[config.mk]
export PLATFORM = asap7
export DESIGN_NAME = life_gen_sequencer
export DESIGN_NICKNAME = d
export VERILOG_FILES = /design/src/rtl/life_gen_sequencer.sv
export SDC_FILE = /design/constraint.sdc
export NUM_CORES = 2
export LEC_CHECK = 0
export BUFFER_PORTS_ARGS = -buffer_cell BUFx2_ASAP7_75t_R
export CORE_ASPECT_RATIO = 1.75
export CORE_MARGIN = 0.75
export CORE_UTILIZATION = 45
export CORNER = TC
export DETAILED_ROUTE_END_ITERATION = 12
export SLEW_MARGIN = 20
export SYNTH_ARGS = -nofsm -noshare
export SYNTH_HDL_FRONTEND = slang
export SYNTH_SLANG_ARGS = --single-unit
[constraint.sdc]
# times in ps, capacitances in fF
create_clock -name board_clk -period 2780 [get_ports board_clk]
set_clock_uncertainty 15 [all_clocks]
set_input_delay 834 -clock board_clk [delete_from_list [all_inputs] [get_ports board_clk]]
set_output_delay 834 -clock board_clk [all_outputs]
set_load 0.5 [all_outputs]
[src/rtl/life_gen_sequencer.sv]
// life_gen_sequencer: owns a double-buffered 16x16 toroidal Game of Life board.
// The display bank is read combinationally by the VGA path. A generation is
// computed row by row into the shadow bank. The banks are swapped only while
// vblank is high, so a frame never shows a half-updated board.
//
// Handshake / pulse semantics: run and vblank are levels. step_tick,
// single_step and seed_load are one-cycle pulses sampled on the rising edge
// of board_clk. A pulse that the block cannot act on is dropped; it is never
// queued. A step request that arrives while busy also sets the sticky overrun
// flag.
module life_gen_sequencer #(
    parameter int ROWS  = 16,
    parameter int GEN_W = 16
) (
    input  logic             board_clk,
    input  logic             reset,
    input  logic             run,
    input  logic             step_tick,
    input  logic             single_step,
    input  logic             vblank,
    input  logic             seed_load,
    input  logic             wr_en,
    input  logic [3:0]       wr_x,
    input  logic [3:0]       wr_y,
    input  logic             wr_val,
    input  logic [3:0]       rd_x,
    input  logic [3:0]       rd_y,
    output logic             rd_alive,
    output logic             busy,
    output logic [1:0]       state,
    output logic [GEN_W-1:0] gen_count,
    output logic             overrun
);

    typedef enum logic [1:0] {
        ST_IDLE      = 2'b00,
        ST_LOAD      = 2'b01,
        ST_COMPUTE   = 2'b10,
        ST_WAIT_SWAP = 2'b11
    } state_t;

    state_t           state_q, state_d;
    logic [3:0]       row_q, row_d;
    logic             bank_sel_q, bank_sel_d;
    logic [GEN_W-1:0] gen_q, gen_d;
    logic             overrun_q, overrun_d;
    logic [15:0]      bank0_q [ROWS];
    logic [15:0]      bank0_d [ROWS];
    logic [15:0]      bank1_q [ROWS];
    logic [15:0]      bank1_d [ROWS];

    logic             step_req;
    logic [3:0]       row_up;
    logic [3:0]       row_dn;
    logic [15:0]      disp_up;
    logic [15:0]      disp_cur;
    logic [15:0]      disp_dn;
    logic [15:0]      new_row;

    // Next state of one board row from its three display-bank neighbours,
    // with columns wrapping around (column -1 is 15, column 16 is 0).
    function automatic logic [15:0] life_row(input logic [15:0] up,
                                             input logic [15:0] cur,
                                             input logic [15:0] dn);
        logic [15:0] res;
        logic [3:0]  ci;
        logic [3:0]  li;
        logic [3:0]  ri;
        logic [3:0]  n;
        res = '0;
        for (int c = 0; c < 16; c++) begin
            ci = 4'(c);
            li = ci - 4'd1;
            ri = ci + 4'd1;
            n  = 4'(up[li]) + 4'(up[ci]) + 4'(up[ri])
               + 4'(cur[li])              + 4'(cur[ri])
               + 4'(dn[li]) + 4'(dn[ci]) + 4'(dn[ri]);
            res[ci] = (n == 4'd3) | (cur[ci] & (n == 4'd2));
        end
        return res;
    endfunction

    assign step_req = (run & step_tick) | single_step;

    // The row counter wraps naturally in 4 bits, which gives the toroidal rows.
    assign row_up   = row_q - 4'd1;
    assign row_dn   = row_q + 4'd1;
    assign disp_up  = bank_sel_q ? bank1_q[row_up] : bank0_q[row_up];
    assign disp_cur = bank_sel_q ? bank1_q[row_q]  : bank0_q[row_q];
    assign disp_dn  = bank_sel_q ? bank1_q[row_dn] : bank0_q[row_dn];
    assign new_row  = life_row(disp_up, disp_cur, disp_dn);

    // Sequencer next-state, including bank writes for edit, seed and compute.
    always_comb begin
        state_d    = state_q;
        row_d      = row_q;
        bank_sel_d = bank_sel_q;
        gen_d      = gen_q;
        overrun_d  = overrun_q;
        bank0_d    = bank0_q;
        bank1_d    = bank1_q;

        unique case (state_q)
            ST_IDLE: begin
                if (seed_load) begin
                    // The seed wins over a simultaneous step; that step is dropped quietly.
                    state_d   = ST_LOAD;
                    overrun_d = 1'b0;
                end else if (step_req) begin
                    state_d = ST_COMPUTE;
                    row_d   = 4'd0;
                end else if (wr_en) begin
                    if (bank_sel_q) bank1_d[wr_y][wr_x] = wr_val;
                    else            bank0_d[wr_y][wr_x] = wr_val;
                end
            end

            ST_LOAD: begin
                for (int r = 0; r < ROWS; r++) begin
                    if (bank_sel_q) bank1_d[r] = '0;
                    else            bank0_d[r] = '0;
                end
                // Glider: (1,0), (2,1), (0,2), (1,2), (2,2).
                if (bank_sel_q) begin
                    bank1_d[0] = 16'h0002;
                    bank1_d[1] = 16'h0004;
                    bank1_d[2] = 16'h0007;
                end else begin
                    bank0_d[0] = 16'h0002;
                    bank0_d[1] = 16'h0004;
                    bank0_d[2] = 16'h0007;
                end
                gen_d   = '0;
                state_d = ST_IDLE;
                if (step_req) overrun_d = 1'b1;
            end

            ST_COMPUTE: begin
                // Results go to the shadow bank, which is the bank not on display.
                if (bank_sel_q) bank0_d[row_q] = new_row;
                else            bank1_d[row_q] = new_row;
                row_d = row_q + 4'd1;
                if (row_q == 4'd15) state_d = ST_WAIT_SWAP;
                if (step_req) overrun_d = 1'b1;
            end

            ST_WAIT_SWAP: begin
                if (vblank) begin
                    bank_sel_d = ~bank_sel_q;
                    gen_d      = gen_q + 1'b1;
                    state_d    = ST_IDLE;
                end
                if (step_req) overrun_d = 1'b1;
            end

            default: state_d = ST_IDLE;
        endcase
    end

    // All sequencer state and both banks; reset discards any partial generation.
    always_ff @(posedge board_clk or posedge reset) begin
        if (reset) begin
            state_q    <= ST_IDLE;
            row_q      <= 4'd0;
            bank_sel_q <= 1'b0;
            gen_q      <= '0;
            overrun_q  <= 1'b0;
            for (int r = 0; r < ROWS; r++) begin
                bank0_q[r] <= '0;
                bank1_q[r] <= '0;
            end
        end else begin
            state_q    <= state_d;
            row_q      <= row_d;
            bank_sel_q <= bank_sel_d;
            gen_q      <= gen_d;
            overrun_q  <= overrun_d;
            bank0_q    <= bank0_d;
            bank1_q    <= bank1_d;
        end
    end

    assign rd_alive  = bank_sel_q ? bank1_q[rd_y][rd_x] : bank0_q[rd_y][rd_x];
    assign state     = state_q;
    assign busy      = (state_q != ST_IDLE);
    assign gen_count = gen_q;
    assign overrun   = overrun_q;

endmodule

==> run metrics <==
synthesized flop and latch total=between 500 and 600; routed len/inst=approximately 4.5 µm; Slew HR=0.1501; slowest cell on the critical path=BUFx3; Sink Count=~540; hold-fix buffers at CTS=0; first-pass GRT wire length=roughly 50000 µm; width of the chip=~35 µm; Yosys cell types=between 50 and 60; asr flop ratio synth=1.000; Final setup viols=0; top cell type's share of synthesized area=0.2266; count leader, synth=OA211x2; total global-route track usage=0.2030; Max stage delay on crit path=about 66 ps; arrival time worst endpoint=1426 ps; # resized after CTS=0; largest net degree at the start of global routing=roughly 170; die area=around 2100 µm²; height of the die=a little over 60 µm; setup TNS=0 ps; Worst-Margin Slew=between 200 and 300 ps; worst hold path type=flop to flop; crit-path cells=BUFx3 > INVx3 > BUFx3 > BUFx16f > OA211x2 > OA21x2 > OR3x1 > OA211x2 > OA33x2 > AND3x1 > OR3x1 > AND4x1 > BUFx2; TritonCTS clock tree=done; total setup buffers inserted after CTS=0; critical-path maximum fanout=between 40 and 50; synthesized cell area=around 900 µm²; number of global-route vias before repair=about 70000; hpwl dp=~25000 µm; Port Buffer Count=between 40 and 50; I/O pin cnt=46; RSZ-0062 raised after global routing=no; row cnt=between 200 and 250; fin nets=roughly 7900; Primary FF master, synth=DFFASRHQNx1; CP bufs+invs=5; Post-Route WL=37760 µm; CP delay by family, top=buffers and inverters; share of post-route cells with drive strength above 1=0.3594; # Max-Cap Violations=0; CTS max path bufs=3; leading area contributor after synthesis=DFFASRHQNx1; gpl congestion=just under 0.7; crit end category=output pin; Synth area leaders=DFFASRHQNx1, OA211x2, NAND2x1; Tcrit/Tclk final=0.8183; yosys warns=1; DR pass1 iterations=5; sequential area share after synthesis=0.2266; aggregate global routing overflow=0; final hold violation count=0; final slew viol count=0; Initial Util=0.4520; Worst Setup Start Kind=input port; routed vias=83860; status=complete, no violations; Critical Path RT=roughly 1900 ps; fmax=439.6 MHz; Post-DRT Antenna Nets=0; Ant. Diodes=0; Vias/cell=9.987; DRT iter0 DRCs=2638; Core ar.=slightly below 2000 µm²; CTS Buf Count=31; Finished Core Util=0.4635; Remaining DRCs=0; htree depth=1; clock root cell=BUFx16f; Synth top cells by count=OA211x2, NAND2x1, AO21x1; Clock transition at path regs=between 15 and 20 ps; Area growth, synth to finish=2.540%; Final min period=2275 ps; Clk Latency, worst-skew pair=100 ps; Post-Syn Instances=around 8000; Setup CP Type=input port to output pin; Avg Inst Size Synth=0.1146 µm²
-- cells by family after synthesis --
logic type	after synthesis	share of synthesized area
AND/OR/NAND/NOR	2190	0.2177
flip-flops	536	0.2266
XOR/XNOR	18	0.003318
other	1	0.00004879
buffers and inverters	1433	0.09976
AO/OA/AOI/OAI	3585	0.4391
adder cells (fa/ha/maj)	60	0.01350
-- cell type report --
cell class	count	area, µm²
tap	546	15.92
clock buffer	43	15.15
multi-input combinational	5853	603.9
clock inverter	11	1.137
inverter	663	29.32
fill	10550	1064
tie	536	23.44
timing repair buffer	209	27.25
sequential	536	203.2
-- registers in the layout (all words and copies together), names as in the netlist --
register and flops:
row_q 4, bank0_q 256, bank1_q 256, bank_sel_q 1, gen_count 16, overrun 1, state 2
-- per-layer routing --
| layer | global-route usage | vias up | wire length [µm] | part of all wire |
|---|---|---|---|---|
| M1 | - | 27130 | - | - |
| M7 | 0.004122 | - | 97 | 0.0026 |
| M2 | 0.3743 | 46880 | 9827 | 0.26 |
| M3 | 0.4273 | 8262 | 18630 | 0.49 |
| M6 | 0.0008463 | 23 | 56 | 0.0015 |
| M5 | 0.1197 | 64 | 3621 | 0.096 |
| M4 | 0.07007 | 1508 | 5524 | 0.15 |
-- worst paths after layout --
path                                           from  slack, ps  cells past startpoint                  endpoint
max                                         rd_y[1]        505                     13                  rd_alive
min                        bank0_q[210]$_DFFE_PP0P_         42                      1  bank0_q[210]$_DFFE_PP0P_
max reg2reg                    row_q[0]$_DFFE_PP0P_       1522                     22  bank1_q[212]$_DFFE_PP0P_
min reg2reg                bank0_q[210]$_DFFE_PP0P_         42                      1  bank0_q[210]$_DFFE_PP0P_
max in group asynchronous                     reset       1632                      5   bank1_q[32]$_DFFE_PP0P_
min in group asynchronous                     reset        732                      2  bank0_q[158]$_DFFE_PP0P_
-- cells in the final DEF, fill, tap and decap left out, types with 18 or more instances in the layout --
cell	n
OA211x2	1126
BUFx24	44
OR2x2	296
AND2x2	159
OA21x2	775
AO33x2	22
NAND2x1	1006
AO31x2	30
FAx1	58
BUFx3	110
INVx1	655
OAI21x1	179
OA31x2	19
DFFASRHQNx1	536
AOI21x1	221
OA33x2	18
OR3x1	347
AO221x1	21
AND3x1	93
NOR2x1	214
AO21x1	977
TIEHIx1	536
BUFx6f	22
OA22x2	66
AO32x1	20
BUFx2	46
OR4x1	37
AOI211x1	51
AOI22x1	20
-- per-stage QoR --
step	std cells	setup slack, ps	area [µm²]	hold slack [ps]
final	8397	505.1	919.3	42.26
after global routing	8397	511.8	919.3	43.01
after CTS	8371	545.1	909.8	41.81
after detailed placement	8317	546.4	893.5	42.13
after global placement	8313	546.0	893.0	41.71
after floorplan	8358	432.9	919.9	39.99
Power is left out: the tool's default activity adds up to more than one toggle a clock period on the data nets, which glitch-free logic cannot reach.
